`src/rtl/rr_mux_arbiter.sv`:
```
// Round-robin arbiter driving a 4:1 WIDTH-bit mux toward a valid/ready consumer.
// A grant holds for up to MAX_BURST accepted beats, then priority rotates past the winner.
module rr_mux_arbiter #(
  parameter int unsigned WIDTH     = 4,
  parameter int unsigned MAX_BURST = 4
) (
  input  logic             clk,
  input  logic             rst_n,
  input  logic [3:0]       req,
  input  logic [WIDTH-1:0] d0,
  input  logic [WIDTH-1:0] d1,
  input  logic [WIDTH-1:0] d2,
  input  logic [WIDTH-1:0] d3,
  input  logic             o_ready,
  output logic [WIDTH-1:0] o,
  output logic             o_valid,
  output logic [3:0]       gnt,
  output logic [1:0]       sel,
  output logic [3:0]       ack,
  output logic             busy
);

  localparam int unsigned CNT_W = 4;
  localparam logic [CNT_W-1:0] LAST_BEAT = CNT_W'(MAX_BURST - 1);

  typedef enum logic {
    ST_IDLE  = 1'b0,
    ST_GRANT = 1'b1
  } state_t;

  state_t           r_state, w_state_nxt;
  logic [3:0]       r_gnt, w_gnt_nxt;
  logic [1:0]       r_sel, w_sel_nxt;
  logic [1:0]       r_ptr, w_ptr_nxt;
  logic [CNT_W-1:0] r_cnt, w_cnt_nxt;

  logic       w_busy;
  logic       w_req_sel;
  logic       w_accept;
  logic [1:0] w_win;
  logic [1:0] w_idx;
  logic       w_found;

  assign gnt       = r_gnt;
  assign sel       = r_sel;
  assign w_busy    = (r_state == ST_GRANT);
  assign busy      = w_busy;
  assign w_req_sel = req[r_sel];
  // Gated by rst_n so a beat in flight during reset is never acknowledged.
  assign o_valid   = w_busy & w_req_sel & rst_n;
  assign w_accept  = o_valid & o_ready;
  assign ack       = w_accept ? (4'b0001 << r_sel) : 4'b0000;

  // Data path: zeros when idle so no ungranted input leaks out.
  always_comb begin
    o = '0;
    if (w_busy) begin
      case (r_sel)
        2'd0:    o = d0;
        2'd1:    o = d1;
        2'd2:    o = d2;
        default: o = d3;
      endcase
    end
  end

  // First requester found searching upward from the rotating pointer.
  always_comb begin
    w_win   = r_ptr;
    w_idx   = r_ptr;
    w_found = 1'b0;
    for (int k = 0; k < 4; k++) begin
      w_idx = r_ptr + 2'(k);
      if (!w_found && req[w_idx]) begin
        w_win   = w_idx;
        w_found = 1'b1;
      end
    end
  end

  always_comb begin
    w_state_nxt = r_state;
    w_gnt_nxt   = r_gnt;
    w_sel_nxt   = r_sel;
    w_ptr_nxt   = r_ptr;
    w_cnt_nxt   = r_cnt;
    case (r_state)
      ST_IDLE: begin
        if (|req) begin
          w_state_nxt = ST_GRANT;
          w_gnt_nxt   = 4'b0001 << w_win;
          w_sel_nxt   = w_win;
          w_cnt_nxt   = '0;
        end
      end
      default: begin
        // A dropped request releases at once; otherwise release after the last beat.
        if (!w_req_sel || (w_accept && (r_cnt == LAST_BEAT))) begin
          w_state_nxt = ST_IDLE;
          w_gnt_nxt   = 4'b0000;
          w_cnt_nxt   = '0;
          w_ptr_nxt   = r_sel + 2'd1;
        end else if (w_accept) begin
          w_cnt_nxt = r_cnt + CNT_W'(1);
        end
      end
    endcase
  end

  always_ff @(posedge clk) begin
    if (!rst_n) begin
      r_state <= ST_IDLE;
      r_gnt   <= 4'b0000;
      r_sel   <= 2'b00;
      r_ptr   <= 2'b00;
      r_cnt   <= '0;
    end else begin
      r_state <= w_state_nxt;
      r_gnt   <= w_gnt_nxt;
      r_sel   <= w_sel_nxt;
      r_ptr   <= w_ptr_nxt;
      r_cnt   <= w_cnt_nxt;
    end
  end

endmodule

```
`config.mk`:
```
export PLATFORM = asap7
export DESIGN_NAME = rr_mux_arbiter
export DESIGN_NICKNAME = d
export VERILOG_FILES = /design/src/rtl/rr_mux_arbiter.sv
export SDC_FILE = /design/constraint.sdc
export NUM_CORES = 1
export LEC_CHECK = 0
export ABC_CLOCK_PERIOD_IN_PS = 190
export BUFFER_PORTS_ARGS = -buffer_cell BUFx2_ASAP7_75t_R
export CORE_ASPECT_RATIO = 0.7
export CORE_MARGIN = 1
export CORE_UTILIZATION = 48
export CORNER = BC
export CTS_CLUSTER_DIAMETER = 10
export CTS_CLUSTER_SIZE = 40
export DETAILED_ROUTE_END_ITERATION = 6
export PLACE_DENSITY = 0.86
export SYNTH_ARGS = -nofsm -noshare
export SYNTH_HDL_FRONTEND = slang
export SYNTH_SLANG_ARGS = --single-unit
```
`constraint.sdc`:
```
# times in ps, capacitances in fF
create_clock -name clk -period 190 [get_ports clk]
set_input_delay 9.5 -clock clk [delete_from_list [all_inputs] [get_ports clk]]
set_output_delay 9.5 -clock clk [all_outputs]
set_load 0.5 [all_outputs]
```
==> flow_metrics.env, run 1 <==
export IMPL_first_global_vias=1365
export IMPL_syn_nets=150
export IMPL_post_place_cells=196
export IMPL_timing_fmax_mhz=5051
export IMPL_m2_usage_pct=14.22
export IMPL_hpwlAfterDp_um=272.6
export IMPL_syn2layout_area_growth_pct=30.26
export IMPL_net_switching_power_uw=117.6
export IMPL_insertion_delay_ps=32
export IMPL_drive_gt1_share_pct=58.62
export IMPL_switching_share_pct=30.88
export IMPL_cts_num_sinks=13
export IMPL_fin_cells=208
export IMPL_power_frac_comb_pct=42.3
export IMPL_critPathRequiredTime_ps=181
export IMPL_port_buffers=38
export IMPL_drc=0
export IMPL_min_period_ps=198.0
export IMPL_fill_cells=166
export IMPL_synth_area_leaders="DFFHQNx1 24%, OA211x2 7.4%, AND2x2 7.3%, AO21x1 7.3%, AO31x2 4.5%"
export IMPL_routed_wl_um=339
export IMPL_leakagePower_uw=0.01293
export IMPL_cp_arrival_ps=189
export IMPL_synthCells=127
export IMPL_root_buffer="BUFx2"
export IMPL_vias=1401
export IMPL_ios=39
export IMPL_first_iter_violations=25
export IMPL_drtAntennaViolNets=0
export IMPL_reg2reg_from="sel[0]$_SDFFE_PN0P_"
export IMPL_cts_tree="done"
export IMPL_finalClockSkew_ps=2.860
export IMPL_via_per_inst=6.736
export IMPL_syn_area_um2=15.66
export IMPL_clock_power_share_pct=24.4
export IMPL_grt_pass1_wl_um=565
export IMPL_die_w_um=8.826
export IMPL_num_rows=17
export IMPL_busiest_layer="M3"
export IMPL_ys_seq_elements=13
export IMPL_multiInputGateArea_um2=10.24
export IMPL_endpoint_kind="output pin"
export IMPL_slew_headroom_pct=84.85
export IMPL_gp_congestion=0.4824
export IMPL_rsz0062_at_grt="true"
export IMPL_drv_slew=0
export IMPL_clockBufferDepth=2
export IMPL_min_path_type="input pin to flip-flop"
export IMPL_avgSynthCellArea_um2=0.1233
export IMPL_violations="negative setup slack"
export IMPL_setup_slack_ps=-7.999
export IMPL_clk_pin_slew_ps=20
export IMPL_sequentialPowerShare_pct=33.4
export IMPL_timing_final_crit_share_pct=104.2
export IMPL_maxCapViolations=0
export IMPL_routedWlPerCell_um=1.630
export IMPL_yosysWarnings=1
export IMPL_coreArea_um2=30.98
export IMPL_path_class="flip-flop to output pin"
export IMPL_yosysTopAreaCellShare_pct=24.21
export IMPL_vdd_drop_max_mv=5.190
export IMPL_cp_slowest_cell="DFFHQNx1"
export IMPL_grt_usage_pct=7.455
export IMPL_synth_top_cell_by_area="DFFHQNx1"
export IMPL_yosysSeqAreaShare_pct=24.21
export IMPL_drt_pass1_iterations=3
export IMPL_power_density_nw_per_um2=18670
export IMPL_cpPeakStageDelay_ps=49
export IMPL_max_slew_worst_pin_slew_ps=48.47
export IMPL_critPathLaunch="sel[0]$_SDFFE_PN0P_"
export IMPL_min_delay_start="req[1]"
export IMPL_synth_distinct_cells=35
export IMPL_cts_buffers=3
export IMPL_grt_overflow=0
export IMPL_cp_start_kind="flip-flop"
export IMPL_use_m3_pct=16.00
export IMPL_antenna_cells=0
export IMPL_die_h_um=6.778
export IMPL_p_int_uw=263.3
export IMPL_worstPathCellList="BUFx6f -> AND2x2 -> AO21x1 -> OR2x2 -> OA211x2 -> BUFx2"
export IMPL_finalHoldViolations=0
export IMPL_status="finished, violations left"
export IMPL_final_nets=198
export IMPL_hold_buffers=0
export IMPL_cp_max_fo=10
export IMPL_m4_usage_pct=3.259
export IMPL_seqCellArea_um2=3.805
export IMPL_fin_util_pct=65.84
export IMPL_setup_viol=8
export IMPL_die_area_um2=59.82
export IMPL_grt_max_degree=15
export IMPL_htree_num_levels=1
export IMPL_start_util_pct=50.54
## final cells by class
cell class                      instances  area share, %
Multi-Input combinational cell         89          50.18
Timing Repair Buffer                   51          20.09
Tap cell                               34          4.861
Clock buffer                            4          2.216
Inverter                               17          4.003
Sequential cell                        13          18.66
## state kept, by name (all words and copies together) (netlist names)
register,count
sel,2
r_cnt,4
gnt,4
r_ptr,2
busy,1
## power by group through the flow
| stage | Combinational, uW | Clock, uW | Sequential, uW |
|---|---|---|---|
| final | 161 | 92.8 | 127 |
| after global routing | 167 | 96.7 | 128 |
| after CTS | 158 | 93.2 | 127 |
| after detailed placement | 144 | 0 | 132 |
| after global placement | 142 | 0 | 131 |
| after floorplan | 119 | 0 | 127 |
## final timing paths
path,end,slack (ps),cells past startpoint
worst min register to register,gnt[2]$_SDFFE_PN0P_,35,1
worst max-delay path,o[2],-8,6
worst max register to register,r_cnt[3]$_SDFFE_PN0P_,3,7
worst min-delay path,gnt[2]$_SDFFE_PN0P_,5,3
## cells in the mapped netlist (all sizes together)
library cell	number
INV	17
AND2	13
AO21	13
DFFHQN	13
OA211	10
AND3	8
BUF	8
NAND2	4
OR2	4
OR3	4
OR4	4
AO31	3
AOI21	3
OAI22	3
AO211	2
AO221	2
AO22	2
AOI211	2
OA21	2
OA31	2
AND5	1
NOR2	1
NOR3	1
OA22	1
OAI21	1
OR5	1
XNOR2	1
XOR2	1
## placed cells by master, fill, tap and decap left out, types with 3 or more instances in the layout
master | synthesis | final
OR4x1 | 3 | 3
DFFHQNx1 | 13 | 12
AO21x1 | 13 | 13
AND2x2 | 13 | 13
AOI21x1 | 3 | 3
BUFx3 | 0 | 16
OR2x2 | 4 | 4
OAI22x1 | 3 | 3
BUFx2 | 4 | 36
AO31x2 | 3 | 3
OR3x1 | 3 | 3
NAND2x1 | 4 | 4
INVx2 | 1 | 3
INVx1 | 15 | 13
OA211x2 | 10 | 10
AND3x1 | 6 | 6
## critical path, delay by kind of cell, from the launching register on
kind / cells / cell delay (ps)
AOI/OAI and AO/OA: 2 / 40
DFF: 1 / 49
buffers and inverters: 2 / 35
and+or+nand+nor: 2 / 31
## per-stage QoR
step / hold slack [ps] / setup slack [ps] / area [um^2] / power (uW) / TNS (ps)
floorplan: 17.63 / 13.78 / 15.66 / 245.3 / 0
global placement: 35.20 / 12.48 / 19.01 / 273.5 / 0
detailed placement: 35.35 / 11.07 / 19.01 / 275.6 / 0
CTS: 4.402 / -7.175 / 20.19 / 378.0 / -49.52
global route: 4.286 / -14.88 / 20.40 / 391.6 / -111.3
finish: 4.920 / -7.999 / 20.40 / 380.9 / -55.25
## routing by layer
metal  wire (um)  vias up
M7             0        -
M6             0        0
M5            25        0
M4            30       36
M3           165       96
M2           116      720
M1             -      549
## kinds of logic after synthesis
group / Yosys count / synth area share (%)
buf+inv: 25 / 10.43
simple gates: 41 / 24.49
compound gates: 46 / 38.73
flops: 13 / 24.21
xor+xnor: 2 / 2.142
## what timing repair did
item                                    in CTS  in global routing
resized for setup                            9                  2
pin swaps                                    1                  4
gates cloned                                 0                  0
endpoints found under the setup margin       8                  9
setup buffers                                6                  2
No activity file was read; power rests on OpenSTA's default activity.
==> inputs of run 2 (changes only) <==
Settings changed: ABC_CLOCK_PERIOD_IN_PS 190 to 220.
Clock period 190 ps to 220 ps, I/O delays scaled along.
==> run 2 against run 1 <==
The flow now finishes without violations. Worst hold slack better by 2.8 ps. Cell count shrank 3.4%. Core utilization is 3.2 points lower. Clock skew shrank 0.83 ps. Register-to-register slack better by 33 ps. Combinational power decreased by 20%. Global-route usage is 0.50 points higher. Worst setup slack better by 17 ps. Clock-buffer cell count did not move. Sequential power shrank 12%. Total power shrank 23%.
==> flow_metrics.env, run 2 (synthesis results as in run 1) <==
export IMPL_min_path_type="input pin to flip-flop"
export IMPL_status="finished, final reports clean"
export IMPL_clock_power_share_pct=18.6
export IMPL_vdd_drop_max_mv=2.685
export IMPL_rsz0062_at_grt="false"
export IMPL_m2_usage_pct=15.67
export IMPL_drv_slew=0
export IMPL_fin_util_pct=62.68
export IMPL_final_nets=191
export IMPL_first_global_vias=1339
export IMPL_pre_cts_ws_ps=33.16
export IMPL_root_buffer="BUFx2"
export IMPL_clk_pin_slew_ps=17
export IMPL_setup_slack_ps=8.881
export IMPL_insertion_delay_ps=32
export IMPL_gp_congestion=0.5121
export IMPL_die_area_um2=59.82
export IMPL_vias=1398
export IMPL_grt_overflow=0
export IMPL_finalClockSkew_ps=2.027
export IMPL_fin_cells=201
export IMPL_max_slew_worst_pin_slew_ps=49.24
export IMPL_first_iter_violations=34
export IMPL_switching_share_pct=33.97
export IMPL_drive_gt1_share_pct=56.29
export IMPL_drc=0
export IMPL_cpPeakStageDelay_ps=56
export IMPL_antenna_cells=0
export IMPL_via_per_inst=6.955
export IMPL_syn2layout_area_growth_pct=24.02
export IMPL_grt_usage_pct=7.955
export IMPL_drtAntennaViolNets=0
export IMPL_grt_max_degree=15
export IMPL_maxCapViolations=0
export IMPL_worstPathCellList="INVx3 -> AOI211x1 -> OR4x1 -> INVx1 -> AND3x1 -> BUFx2"
export IMPL_min_delay_start="req[1]"
export IMPL_timing_fmax_mhz=4737
export IMPL_drt_pass1_iterations=2
export IMPL_mostFrequentLayoutCell="BUFx2"
export IMPL_cts_buffers=3
export IMPL_coreArea_um2=30.98
export IMPL_cts_tree="done"
export IMPL_routed_wl_um=366
export IMPL_use_m3_pct=16.34
export IMPL_path_class="flip-flop to output pin"
export IMPL_critPathLaunch="sel[1]$_SDFFE_PN0P_"
export IMPL_power_density_nw_per_um2=15190
export IMPL_endpoint_kind="output pin"
export IMPL_leakagePower_uw=0.01166
export IMPL_sequentialPowerShare_pct=38.0
export IMPL_reg2reg_from="sel[0]$_SDFFE_PN0P_"
export IMPL_setup_tns_ps=0
export IMPL_htree_num_levels=1
export IMPL_cp_max_fo=10
export IMPL_routedWlPerCell_um=1.821
export IMPL_m4_usage_pct=2.566
export IMPL_setup_viol=0
export IMPL_post_place_cells=195
export IMPL_start_util_pct=50.54
export IMPL_mostFrequentLayoutCells="42 x BUFx2, 15 x INVx1, 13 x AND2x2, 13 x AO21x1, 11 x DFFHQNx1"
export IMPL_slew_headroom_pct=84.61
export IMPL_hold_buffers=0
export IMPL_cts_num_sinks=13
export IMPL_crit_family="flip-flops"
export IMPL_cp_buffers_inverters=3
export IMPL_cp_start_kind="flip-flop"
export IMPL_die_w_um=8.826
export IMPL_cp_slowest_cell="DFFHQNx2"
export IMPL_port_buffers=38
export IMPL_p_int_uw=194.8
export IMPL_grt_pass1_wl_um=588
export IMPL_die_h_um=6.778
export IMPL_busiest_layer="M3"
export IMPL_cp_arrival_ps=200
export IMPL_timing_final_crit_share_pct=95.96
export IMPL_clockBufferDepth=2
export IMPL_finalHoldViolations=0
export IMPL_net_switching_power_uw=100.2
export IMPL_num_rows=17
export IMPL_min_period_ps=211.1
export IMPL_hpwlAfterDp_um=287.1
export IMPL_power_frac_comb_pct=43.5
export IMPL_critPathRequiredTime_ps=209
export IMPL_ios=39
[run 2: worst paths after layout]
kind | to | slack [ps] | depth (start not counted)
worst min register to register | gnt[2]$_SDFFE_PN0P_ | 36 | 1
worst max-delay path | ack[2] | 9 | 6
worst max register to register | r_cnt[3]$_SDFFE_PN0P_ | 35 | 6
worst min-delay path | gnt[0]$_SDFFE_PN0P_ | 8 | 3
[run 2: cell type report]
type | count | area (um^2)
flip-flops and latches | 13 | 3.820
multi-input cells | 89 | 10.24
repair buffers | 44 | 3.295
clock buffers | 4 | 0.2916
well taps | 34 | 0.9914
fillers | 156 | 11.56
inverters | 17 | 0.7873
[run 2: worst register-to-register path: stages, from the launching register on]
cell      delay (ps)
DFFHQNx2          51
INVx1             18
BUFx3             25
AO211x2           31
AO31x2            19
OR4x1             14
AND3x2            20
[run 2: power by group through the flow]
stage               clock [uW]  sequential (uW)  combinational [uW]
global route              58.1              113                 133
floorplan                    0              109                 102
CTS                       55.1              112                 126
global placement             0              114                 122
detailed placement           0              115                 124
finish                    54.8              112                 128
[run 2: timing repair]
action                     4_1_cts  5_1_grt
cloned                           0        0
resized for setup                2        0
setup endpoints to repair        4        4
setup buffers                    1        1
[run 2: per-stage QoR]
| stage | total power, uW | area [um^2] | hold WS (ps) |
|---|---|---|---|
| after global routing | 303.6 | 19.42 | 6.997 |
| after floorplan | 211.8 | 15.66 | 19.13 |
| after global placement | 235.9 | 18.92 | 35.24 |
| after detailed placement | 239.1 | 18.92 | 35.44 |
| final | 295.0 | 19.42 | 7.686 |
| after CTS | 292.8 | 19.33 | 6.810 |
[run 2: metal layers]
| layer | share of wire [%] | routed length [um] |
|---|---|---|
| M2 | 34 | 125 |
| M3 | 49 | 179 |
| M4 | 8.7 | 32 |
| M5 | 7.7 | 28 |
| M6 | 0 | 0 |
| M7 | 0 | 0 |
==> inputs of run 3 (changes only) <==
Settings changed: BUFFER_PORTS_ARGS -buffer_cell BUFx2_ASAP7_75t_R to default, DONT_BUFFER_PORTS from default to 1, PLACE_DENSITY 0.86 to 0.75, TNS_END_PERCENT from default to 30.
==> run 3 against run 2 <==
Register-to-register slack worse by 2 ps. Critical path depth is 1 lower. Cell count is 16% lower. Non-clock buffer count is 33 lower. Critical endpoint unchanged. Combinational power is 16% lower.
==> flow_metrics.env, run 3 (synthesis results as in run 1) <==
export IMPL_htree_num_levels=1
export IMPL_vias=1209
export IMPL_cp_buffers_inverters=2
export IMPL_routedWlPerCell_um=2.000
export IMPL_ios=39
export IMPL_timing_final_crit_share_pct=95.46
export IMPL_drv_slew=0
export IMPL_min_period_ps=210.0
export IMPL_crit_family="flip-flops"
export IMPL_vdd_drop_max_mv=3.999
export IMPL_die_w_um=8.826
export IMPL_slew_headroom_pct=84.39
export IMPL_cts_num_sinks=13
export IMPL_critPathRequiredTime_ps=209
export IMPL_clk_pin_slew_ps=20
export IMPL_max_slew_worst_pin_slew_ps=49.95
export IMPL_clockBufferDepth=2
export IMPL_maxCapViolations=0
export IMPL_die_area_um2=59.82
export IMPL_port_buffers=0
export IMPL_num_rows=17
export IMPL_syn2layout_area_growth_pct=9.404
export IMPL_antenna_cells=0
export IMPL_root_buffer="BUFx2"
export IMPL_drtAntennaViolNets=0
export IMPL_power_density_nw_per_um2=17440
export IMPL_grt_pass1_wl_um=538
export IMPL_first_iter_violations=44
export IMPL_min_path_type="input pin to flip-flop"
export IMPL_status="finished, final reports clean"
export IMPL_final_nets=158
export IMPL_leakagePower_uw=0.01011
export IMPL_drt_pass1_iterations=3
export IMPL_setup_tns_ps=0
export IMPL_pre_cts_ws_ps=32.58
export IMPL_setup_slack_ps=9.983
export IMPL_grt_usage_pct=7.253
export IMPL_drive_gt1_share_pct=44.78
export IMPL_first_global_vias=1191
export IMPL_via_per_inst=7.196
export IMPL_mostFrequentLayoutCell="INVx1"
export IMPL_fin_area_um2=17.13
export IMPL_cts_tree="done"
export IMPL_grt_overflow=0
export IMPL_whs_ps=3.792
export IMPL_timing_fmax_mhz=4762
export IMPL_mostFrequentLayoutCells="14 x INVx1, 13 x AND2x2, 13 x AO21x1, 13 x DFFHQNx1"
export IMPL_setup_viol=0
export IMPL_finalHoldViolations=0
export IMPL_cts_buffers=3
export IMPL_endpoint_kind="output pin"
export IMPL_path_class="flip-flop to output pin"
export IMPL_cp_start_kind="flip-flop"
export IMPL_cpPeakStageDelay_ps=52
export IMPL_rsz0062_at_grt="false"
export IMPL_routed_wl_um=336
export IMPL_worstPathCellList="INVx2 -> AOI211x1 -> OR4x1 -> INVx1 -> AND3x1"
export IMPL_start_util_pct=50.54
export IMPL_insertion_delay_ps=32
export IMPL_cp_slowest_cell="DFFHQNx1"
export IMPL_coreArea_um2=30.98
export IMPL_place_area_um2=16.15
export IMPL_grt_max_degree=12
export IMPL_die_h_um=6.778
export IMPL_finalClockSkew_ps=2.816
export IMPL_hpwlAfterDp_um=268.1
export IMPL_cp_max_fo=6
export IMPL_cp_arrival_ps=199
export IMPL_gp_congestion=0.5121
export IMPL_drc=0
export IMPL_fin_util_pct=55.29
## run 3: area by class of cell
class | instances | area (um^2)
Clock buffer | 4 | 0.4520
Fill cell | 176 | 13.85
Inverter | 17 | 0.8019
Multi-Input combinational cell | 89 | 10.24
Sequential cell | 13 | 3.791
Tap cell | 34 | 0.9914
Timing Repair Buffer | 11 | 0.8602
## run 3: through the flow
step / std cells / total power, uW
2_1_floorplan: 127 / 211.8
3_3_place_gp: 157 / 212.7
3_5_place_dp: 157 / 215.2
4_1_cts: 168 / 298.8
5_1_grt: 168 / 307.4
6_report: 168 / 298.7
## run 3: final timing paths
check | startpoint | endpoint | slack [ps] | cells after the start
worst min-delay path | req[2] | sel[1]$_SDFFE_PN0P_ | 4 | 3
worst max-delay path | sel[0]$_SDFFE_PN0P_ | ack[2] | 10 | 5
worst max register to register | sel[0]$_SDFFE_PN0P_ | gnt[0]$_SDFFE_PN0P_ | 34 | 6
worst min register to register | gnt[3]$_SDFFE_PN0P_ | gnt[3]$_SDFFE_PN0P_ | 47 | 2
## run 3: timing repair
action	4_1_cts	5_1_grt
gates resized for setup	0	1
hold buffers	7	0
setup endpoints to repair	0	4
setup buffers	0	0
endpoints found under the hold margin	10	0
## run 3: metal layers
layer  vias up  global-route usage [%]  wire [um]
M7           -                       0          0
M6           0                       0          0
M5           0                   2.726         26
M4          34                   3.537         32
M3          89                   15.60        166
M2         617                   13.47        111
M1         469                       -          -
## run 3: power by group
group / internal [uW] / leakage [uW] / total (uW) / switching [uW]
Combinational: 56.0 / 0.00763 / 108 / 51.6
Clock: 48.9 / 0.000359 / 80.7 / 31.8
Sequential: 101 / 0.00211 / 110 / 9.73
Total: 206 / 0.0101 / 299 / 93.1
## run 3: tightest hold or removal path: stages
cell	delay [ps]
AOI21x1	9
OAI22x1	7
OA211x2	22
